--- src/rtl/pipeline_hazard_ctrl_pkg.sv ---
// Shared types and defaults for the pipeline stall/flush controller.
package pipeline_hazard_ctrl_pkg;

    // Controller operating modes: normal issue, HALT drain, and stopped.
    typedef enum logic [1:0] {
        ST_RUN    = 2'd0,
        ST_DRAIN  = 2'd1,
        ST_HALTED = 2'd2
    } state_e;

    // Cycles a HALT needs to travel from ID to WB.
    localparam int unsigned DRAIN_CYCLES_DEFAULT = 3;

endpackage

--- src/rtl/pipeline_hazard_ctrl_raw_hazard_detect.sv ---
// Combinational RAW hazard check of the ID source registers against the
// destination registers held in the three downstream pipeline latches.
// The register file does not bypass, so a write still sitting in MEM/WB
// is a hazard too. Register 0 is treated like any other register.
module raw_hazard_detect #(
    parameter int unsigned REG_ADDR_W = 3
) (
    input  logic [REG_ADDR_W-1:0] id_rs_i,
    input  logic                  id_rs_valid_i,
    input  logic [REG_ADDR_W-1:0] id_rt_i,
    input  logic                  id_rt_valid_i,
    input  logic [REG_ADDR_W-1:0] idex_wreg_i,
    input  logic                  idex_regwrite_i,
    input  logic [REG_ADDR_W-1:0] exmem_wreg_i,
    input  logic                  exmem_regwrite_i,
    input  logic [REG_ADDR_W-1:0] memwb_wreg_i,
    input  logic                  memwb_regwrite_i,
    output logic                  raw_hz_o
);

    logic rs_hz;
    logic rt_hz;

    // A source conflicts when it is read and any writing latch targets it.
    always_comb begin
        rs_hz = id_rs_valid_i &&
                ((idex_regwrite_i  && (id_rs_i == idex_wreg_i))  ||
                 (exmem_regwrite_i && (id_rs_i == exmem_wreg_i)) ||
                 (memwb_regwrite_i && (id_rs_i == memwb_wreg_i)));
        rt_hz = id_rt_valid_i &&
                ((idex_regwrite_i  && (id_rt_i == idex_wreg_i))  ||
                 (exmem_regwrite_i && (id_rt_i == exmem_wreg_i)) ||
                 (memwb_regwrite_i && (id_rt_i == memwb_wreg_i)));
        raw_hz_o = rs_hz || rt_hz;
    end

endmodule

--- src/rtl/pipeline_hazard_ctrl.sv ---
// Central stall/flush controller for the 5-stage, non-forwarding pipeline.
// Enables, flushes and bubbles are combinational from state and inputs;
// halted_o and the stall-cycle counter are registered.
module pipeline_hazard_ctrl
    import pipeline_hazard_ctrl_pkg::*;
#(
    parameter int unsigned REG_ADDR_W   = 3,
    parameter int unsigned DRAIN_CYCLES = DRAIN_CYCLES_DEFAULT,
    parameter int unsigned CNT_W        = 16
) (
    input  logic                  clk,
    input  logic                  rst,
    input  logic [REG_ADDR_W-1:0] id_rs_i,
    input  logic                  id_rs_valid_i,
    input  logic [REG_ADDR_W-1:0] id_rt_i,
    input  logic                  id_rt_valid_i,
    input  logic [REG_ADDR_W-1:0] idex_wreg_i,
    input  logic [REG_ADDR_W-1:0] exmem_wreg_i,
    input  logic [REG_ADDR_W-1:0] memwb_wreg_i,
    input  logic                  idex_regwrite_i,
    input  logic                  exmem_regwrite_i,
    input  logic                  memwb_regwrite_i,
    input  logic                  ex_redirect_i,
    input  logic                  halt_id_i,
    input  logic                  mem_stall_i,
    output logic                  pc_en_o,
    output logic                  ifid_en_o,
    output logic                  ifid_flush_o,
    output logic                  idex_en_o,
    output logic                  idex_bubble_o,
    output logic                  exmem_en_o,
    output logic                  memwb_en_o,
    output logic                  halted_o,
    output logic [CNT_W-1:0]      stall_cycles_o
);

    localparam int unsigned DCW = $clog2(DRAIN_CYCLES + 1);

    state_e           state_q, state_d;
    logic [DCW-1:0]   drain_cnt_q, drain_cnt_d;
    logic             halted_q, halted_d;
    logic [CNT_W-1:0] stall_cnt_q, stall_cnt_d;
    logic             raw_hz;

    raw_hazard_detect #(
        .REG_ADDR_W (REG_ADDR_W)
    ) u_raw_hazard_detect (
        .id_rs_i          (id_rs_i),
        .id_rs_valid_i    (id_rs_valid_i),
        .id_rt_i          (id_rt_i),
        .id_rt_valid_i    (id_rt_valid_i),
        .idex_wreg_i      (idex_wreg_i),
        .idex_regwrite_i  (idex_regwrite_i),
        .exmem_wreg_i     (exmem_wreg_i),
        .exmem_regwrite_i (exmem_regwrite_i),
        .memwb_wreg_i     (memwb_wreg_i),
        .memwb_regwrite_i (memwb_regwrite_i),
        .raw_hz_o         (raw_hz)
    );

    // Next-state and enable decode; priority mem_stall > redirect > RAW > HALT.
    always_comb begin
        state_d       = state_q;
        drain_cnt_d   = drain_cnt_q;
        pc_en_o       = 1'b0;
        ifid_en_o     = 1'b0;
        ifid_flush_o  = 1'b0;
        idex_en_o     = 1'b0;
        idex_bubble_o = 1'b0;
        exmem_en_o    = 1'b0;
        memwb_en_o    = 1'b0;
        if (!rst && !mem_stall_i) begin
            case (state_q)
                ST_RUN: begin
                    idex_en_o  = 1'b1;
                    exmem_en_o = 1'b1;
                    memwb_en_o = 1'b1;
                    if (ex_redirect_i) begin
                        pc_en_o       = 1'b1;
                        ifid_en_o     = 1'b1;
                        ifid_flush_o  = 1'b1;
                        idex_bubble_o = 1'b1;
                    end else if (raw_hz) begin
                        idex_bubble_o = 1'b1;
                    end else if (halt_id_i) begin
                        ifid_en_o    = 1'b1;
                        ifid_flush_o = 1'b1;
                        state_d      = ST_DRAIN;
                        drain_cnt_d  = DCW'(DRAIN_CYCLES);
                    end else begin
                        pc_en_o   = 1'b1;
                        ifid_en_o = 1'b1;
                    end
                end
                ST_DRAIN: begin
                    ifid_en_o    = 1'b1;
                    ifid_flush_o = 1'b1;
                    idex_en_o    = 1'b1;
                    exmem_en_o   = 1'b1;
                    memwb_en_o   = 1'b1;
                    if (drain_cnt_q <= DCW'(1)) begin
                        drain_cnt_d = '0;
                        state_d     = ST_HALTED;
                    end else begin
                        drain_cnt_d = drain_cnt_q - DCW'(1);
                    end
                end
                ST_HALTED: begin
                    state_d = ST_HALTED;
                end
                default: begin
                    state_d = ST_RUN;
                end
            endcase
        end
    end

    // Registered status: halted flag and saturating count of cycles without PC progress.
    always_comb begin
        halted_d    = (state_d == ST_HALTED);
        stall_cnt_d = stall_cnt_q;
        if (!pc_en_o && (stall_cnt_q != {CNT_W{1'b1}})) begin
            stall_cnt_d = stall_cnt_q + CNT_W'(1);
        end
    end

    // State and counter registers with synchronous reset.
    always_ff @(posedge clk) begin
        if (rst) begin
            state_q     <= ST_RUN;
            drain_cnt_q <= '0;
            halted_q    <= 1'b0;
            stall_cnt_q <= '0;
        end else begin
            state_q     <= state_d;
            drain_cnt_q <= drain_cnt_d;
            halted_q    <= halted_d;
            stall_cnt_q <= stall_cnt_d;
        end
    end

    assign halted_o       = halted_q;
    assign stall_cycles_o = stall_cnt_q;

endmodule

--- config.mk ---
export PLATFORM = asap7
export DESIGN_NAME = pipeline_hazard_ctrl
export DESIGN_NICKNAME = d
export VERILOG_FILES = /design/src/rtl/pipeline_hazard_ctrl_pkg.sv /design/src/rtl/pipeline_hazard_ctrl_raw_hazard_detect.sv /design/src/rtl/pipeline_hazard_ctrl.sv
export SDC_FILE = /design/constraint.sdc
export NUM_CORES = 1
export LEC_CHECK = 0
export BUFFER_PORTS_ARGS = -buffer_cell BUFx2_ASAP7_75t_R
export CAP_MARGIN = 5
export CORE_MARGIN = 1
export CORE_UTILIZATION = 49
export CORNER = BC
export CTS_CLUSTER_DIAMETER = 10
export DETAILED_ROUTE_END_ITERATION = 10
export PLACE_DENSITY = 0.76
export RECOVER_POWER = 25
export SKIP_LAST_GASP = 1
export SYNTH_ARGS = -nofsm -noshare
export SYNTH_HDL_FRONTEND = slang
export SYNTH_HIERARCHICAL = 1
export SYNTH_MINIMUM_KEEP_SIZE = 0
export SYNTH_SLANG_ARGS = --single-unit
--- constraint.sdc ---
# times in ps, capacitances in fF
create_clock -name clk -period 425 [get_ports clk]
set_clock_uncertainty 20 [all_clocks]
set_input_delay 85 -clock clk [delete_from_list [all_inputs] [get_ports clk]]
set_output_delay 85 -clock clk [all_outputs]
set_load 1 [all_outputs]
==> results of run 1 <==
==> report_power, final <==
part            total, W  switching [W]  internal, W
Clock          0.0000494      0.0000238    0.0000256
Combinational  0.0000420      0.0000180    0.0000240
Sequential     0.0000792     0.00000231    0.0000769
Total           0.000171      0.0000441     0.000127
==> cell type report <==
class | instances | area (um^2)
flip-flops and latches | 21 | 6.12
well taps | 46 | 1.34
multi-input cells | 109 | 12.3
fillers | 211 | 14.7
repair buffers | 48 | 3.50
inverters | 26 | 1.14
clock buffers | 4 | 0.452
==> metrics by stage <==
step	cells	power, W	utilization	worst slack, ps
after CTS	254	0.000171	0.629	84.4
after global routing	254	0.000175	0.629	81.5
after floorplan	163	0.000113	-	118
final	254	0.000171	0.629	84.6
after global placement	250	0.000124	0.618	84.1
after detailed placement	250	0.000124	0.618	77.3
==> Yosys cell counts (all sizes together), types with 5 or more instances <==
cell type and n:
OAI21 10, OR4 9, AND4 6, INV 26, DFFHQN 21, BUF 7
OA21 5, OA211 9, NOR2 8, AO21 6, OR3 10, XNOR2 20
AND3 6
==> routing by layer <==
metal,track usage,vias up
M7,0,-
M6,0,0
M5,0.0359,0
M4,0.0420,30
M3,0.145,93
M2,0.125,809
M1,-,647
==> cells by family (layout without fill, tap and decap cells) <==
group,Yosys count,in the layout,share of synthesized area
AO/OA/AOI/OAI,38,38,0.217
XOR/XNOR,20,20,0.159
buffers and inverters,33,78,0.0859
flip-flops,21,21,0.303
AND/OR/NAND/NOR,51,51,0.234
==> critical path, stage by stage <==
cell,delay (ps)
BUFx2,15
XNOR2x2,22
AND4x1,22
OR3x1,12
AO22x2,19
AND3x1,20
NOR2x1,9
AND2x2,17
BUFx2,13
==> registers in the layout, indices dropped and copies added, names as in the netlist <==
register        count
stall_cycles_o     16
drain_cnt_q         2
state_q             2
halted_o            1
==> how the worst max path moves through the flow <==
stage | cells after the start | to | slack [ps] | from
2_1_floorplan | 7 | ifid_flush_o | 118 | id_rt_i[0]
3_3_place_gp | 9 | stall_cycles_o[10]$_SDFFE_PP0P_ | 84 | id_rt_i[0]
3_5_place_dp | 9 | stall_cycles_o[10]$_SDFFE_PP0P_ | 77 | id_rt_i[0]
4_1_cts | 9 | ifid_flush_o | 84 | id_rt_i[0]
5_1_grt | 9 | ifid_flush_o | 82 | id_rt_i[0]
6_report | 9 | ifid_flush_o | 85 | id_rt_i[0]
==> run metrics, run 1 <==
core area=around 40 um^2; DRC Markers=0; Hold Path Depth=1; Post-Synthesis Cells=approximately 160; M3 wire length=192 um; grt total ovfl=0; Top FF cell, synth=DFFHQNx1; synth warn=33; Die ar.=around 71 um^2; ys async rst share=0; placed cell area=24.5 um^2; IO Count=49; flop-to-flop setup slack=around 150 ps; maxcap violations=0; worst hold slack=about 21 ps; crit path max fanout=3; GPL Wtd Cong=just over 0.5; fraction of layout cells with a size suffix above 1=0.452; Detail Route Antenna Nets=0; worst r2r path cells=5; Final #Nets=about 230; relative slew slack=0.646; outcome=finished clean; M4 wire len=around 48 um; # clock sinks=21; Worst EP required=320 ps; Die H=8.42 um; largest net degree at the start of global routing=19; vias in the first global route=1604; Fmax achieved=roughly 2900 MHz; arrival time at the worst endpoint=~240 ps; Post-Syn Area=~20 um^2; worst setup path category=in -> out; Num CTS Buffers=3; TritonRoute pass-1 iters=4; initial core utilization=0.511; reg2reg end=stall_cycles_o[10]$_SDFFE_PP0P_; Hold Path End=stall_cycles_o[15]$_SDFFE_PP0P_; count of cell types in the netlist=25; vias per cell=6.22; clock buffer depth=2; reg2reg start=state_q[0]$_SDFF_PP0_; global-route wire length before repair=633 um; H-tree Lvls=1; Die Wd=8.42 um; vias=around 1600; cts repair resizes=0; Tcrit/Tclk final=0.801; TNS Setup=0 ps; CTS tree=done; Area Overhead vs Synth=23.2%; routed length per instance=1.54 um; initial drt markers=18; Finish-stage setup viols=0; Top Metal Used=M5; Setup crit end kind=primary output; # diodes=0; commonest non-fill, non-tap cell in the layout=BUFx2; All-Layer GR Usage=0.0708; RSZ-0062 raised after global routing=no; Avg Inst Size Synth=~0.12 um^2; synthesized flop and latch total=21; hold_buf cts=0; Hold Crit Class=reg -> reg; Clk Latency, worst-skew pair=roughly 36 ps; Tightest Pin Transition=113 ps; Pwr Density=around 6900 nW/um^2; root buffer cell=BUFx2; worst vdd ir=2.29 mV; most frequent cells in the layout=BUFx2 (51), INVx1 (26), DFFHQNx1 (21), XNOR2x2 (19); P_leak=around 16 nW; wire length on M2=124 um; HP Start=stall_cycles_o[15]$_SDFFE_PP0P_; CTS clk-pin slew, worst paths=28 ps; Port-buffer cells=48; Synth area leader=DFFHQNx1; fin. max-slew vios=0; sequential share of the synthesized area=0.303; Mapped Nets=approximately 190; FP Rows=23; WL final=390 um; setup bufs post-CTS=0; min Tclk post-route=roughly 340 ps; Finished Cell Area=between 20 and 25 um^2; main area contributors after synthesis=DFFHQNx1 (30%), XNOR2x2 (15%), OAI21x1 (5.8%); Critical Path Start Type=primary input; post-synth top area share=0.303; Hold Fails Final Rpt=0; estimated wirelength of the detail-placed design=between 300 and 400 um
Power figures use the tool's default switching activity.
==> run 2, diff against run 1 <==
Settings changed: CORE_UTILIZATION 49 to 47.
Clock period 425 ps to 295 ps, I/O delays scaled along.
==> run 2 against run 1 <==
  * Critical path depth unchanged
  * First-iteration DRC count is 17% lower
  * Register-to-register slack got worse by 100 ps
  * Via count up 2.1%
  * Clock-buffer cell count unchanged
  * Sequential share of layout area fell by 0.17 points
  * Setup slack worse by 78 ps
  * Cell count up 0.79%
  * Combinational power up 46%
  * Largest cell class unchanged
  * Largest power group unchanged
==> run metrics, run 2 (same netlist as run 1, synthesis figures left out) <==
fraction of layout cells with a size suffix above 1=0.457; commonest non-fill, non-tap cell in the layout=BUFx2; worst hold slack=about 21 ps; global-route wire length before repair=approximately 680 um; worst setup path category=in -> out; # clock sinks=21; Post-Place Worst Slack=~7.1 ps; Fmax achieved=roughly 3500 MHz; Clk Latency, worst-skew pair=36 ps; HP Start=rst; Port-buffer cells=48; arrival time at the worst endpoint=around 210 ps; cts repair resizes=0; Bufs and invs on worst path=2; Finish-stage setup viols=0; min Tclk post-route=just under 300 ps; Total Power=between 0.0002 and 0.00025 W; critical path cell sequence=BUFx2 -> XNOR2x2 -> AND4x1 -> OR3x1 -> AO22x2 -> AND3x1 -> NOR2x1 -> AND2x2 -> BUFx2; Die H=8.56 um; H-tree Lvls=1; Reg power frac=0.463; worst vdd ir=roughly 3.7 mV; RSZ-0062 raised after global routing=no; routed length per instance=between 1.5 and 2 um; Setup crit end kind=primary output; Area Overhead vs Synth=24.1%; estimated wirelength of the detail-placed design=~330 um; reg2reg end=stall_cycles_o[0]$_SDFFE_PP0P_; CTS clk-pin slew, worst paths=25 ps; Final #Nets=about 240; vias=1612; P_leak=16.4 nW; setup bufs post-CTS=0; IO Count=49; DRC Markers=0; TritonRoute pass-1 iters=2; Largest register FFs=16; Hold Path End=drain_cnt_q[0]$_SDFFE_PP0P_; Hold Fails Final Rpt=0; Critical Path Start Type=primary input; Die ar.=73.2 um^2; WL final=400 um; Die Wd=between 8 and 9 um; Crit path largest cell delay=around 23 ps; core area=40.2 um^2; clock network power share=0.288; All-Layer GR Usage=0.0687; Hold Crit Class=in -> reg; Pwr Density=around 9800 nW/um^2; Hold Path Depth=2; GPL Wtd Cong=~0.55; crit path max fanout=3; reg2reg start=stall_cycles_o[3]$_SDFFE_PP0P_; slack of the critical path=6.09 ps; Top cell by count, worst path=BUFx2; Crit path max-delay family=simple AND/OR/NAND/NOR gates; clock buffer depth=2; largest net degree at the start of global routing=14; Worst EP required=about 220 ps; TNS Setup=0 ps; combinational share of power=0.249; grt total ovfl=0; Num CTS Buffers=3; Tightest Pin Transition=between 60 and 70 ps; CTS tree=done; vias in the first global route=1612; outcome=finished clean; Tcrit/Tclk final=0.979; vias per cell=6.30; maxcap violations=0; flop-to-flop setup slack=between 40 and 50 ps; most frequent cells in the layout=BUFx2 (51), INVx1 (26), DFFHQNx1 (21), XNOR2x2 (19); relative slew slack=0.806; worst r2r path cells=6; fin. max-slew vios=0; # diodes=0; initial core utilization=0.502; Net Sw Frac=0.258; initial drt markers=15; P_sw=around 0.000064 W; FP Rows=23; slowest stage cell on the critical path=AND4x1; design internal power=0.000183 W; root buffer cell=BUFx2; Detail Route Antenna Nets=0; hold_buf cts=0
run 2: cell count changes in the layout (fill, tap and decap cells not counted), sizes merged:
cell	change
BUF	+2
run 2: worst max path at each step:
stage | from | to | slack [ps] | cells after the start
after floorplan | id_rs_i[1] | stall_cycles_o[5]$_SDFFE_PP0P_ | 23 | 9
after global placement | id_rt_i[0] | ifid_flush_o | 9 | 9
after detailed placement | id_rt_i[0] | ifid_flush_o | 7 | 9
after CTS | id_rt_i[0] | ifid_flush_o | 6 | 9
after global routing | id_rt_i[0] | ifid_flush_o | 2 | 9
final | id_rt_i[0] | ifid_flush_o | 6 | 9
run 2: per-layer routing:
layer  vias to the layer above  global-route usage  routed length [um]
M1                         652                   -                   -
M2                         824               0.143                 146
M3                         104               0.133                 190
M4                          32              0.0301                  35
M5                           0              0.0286                  26
M6                           0                   0                   0
M7                           -                   0                   0
run 2: stage by stage:
step / util / instances / area, um^2
5_1_grt: 0.623 / 256 / 25.1
6_report: 0.623 / 256 / 25.1
3_3_place_gp: 0.612 / 252 / 24.6
4_1_cts: 0.623 / 256 / 25.1
3_5_place_dp: 0.612 / 252 / 24.6
2_1_floorplan: - / 163 / 20.2
run 2: final cells by class:
| class | instances | area [um^2] |
|---|---|---|
| clock buffers | 4 | 0.452 |
| fillers | 206 | 15.2 |
| inverters | 26 | 1.14 |
| multi-input cells | 109 | 12.3 |
| flip-flops and latches | 21 | 6.12 |
| well taps | 46 | 1.34 |
| repair buffers | 50 | 3.67 |
run 2: worst reg2reg max path, stage by stage, from the launching register on:
cell,delay [ps]
DFFHQNx1,50
OR5x1,55
OR4x1,40
OAI21x1,12
BUFx3,24
XNOR2x2,25
AND2x2,14
run 2: power groups by stage:
stage / registers [W] / logic [W] / clock network (W)
after floorplan: 0.000118 / 0.0000444 / 0
after global placement: 0.000118 / 0.0000607 / 0
after detailed placement: 0.000118 / 0.0000614 / 0
after CTS: 0.000114 / 0.0000615 / 0.0000718
after global routing: 0.000115 / 0.0000637 / 0.0000753
final: 0.000114 / 0.0000613 / 0.0000711
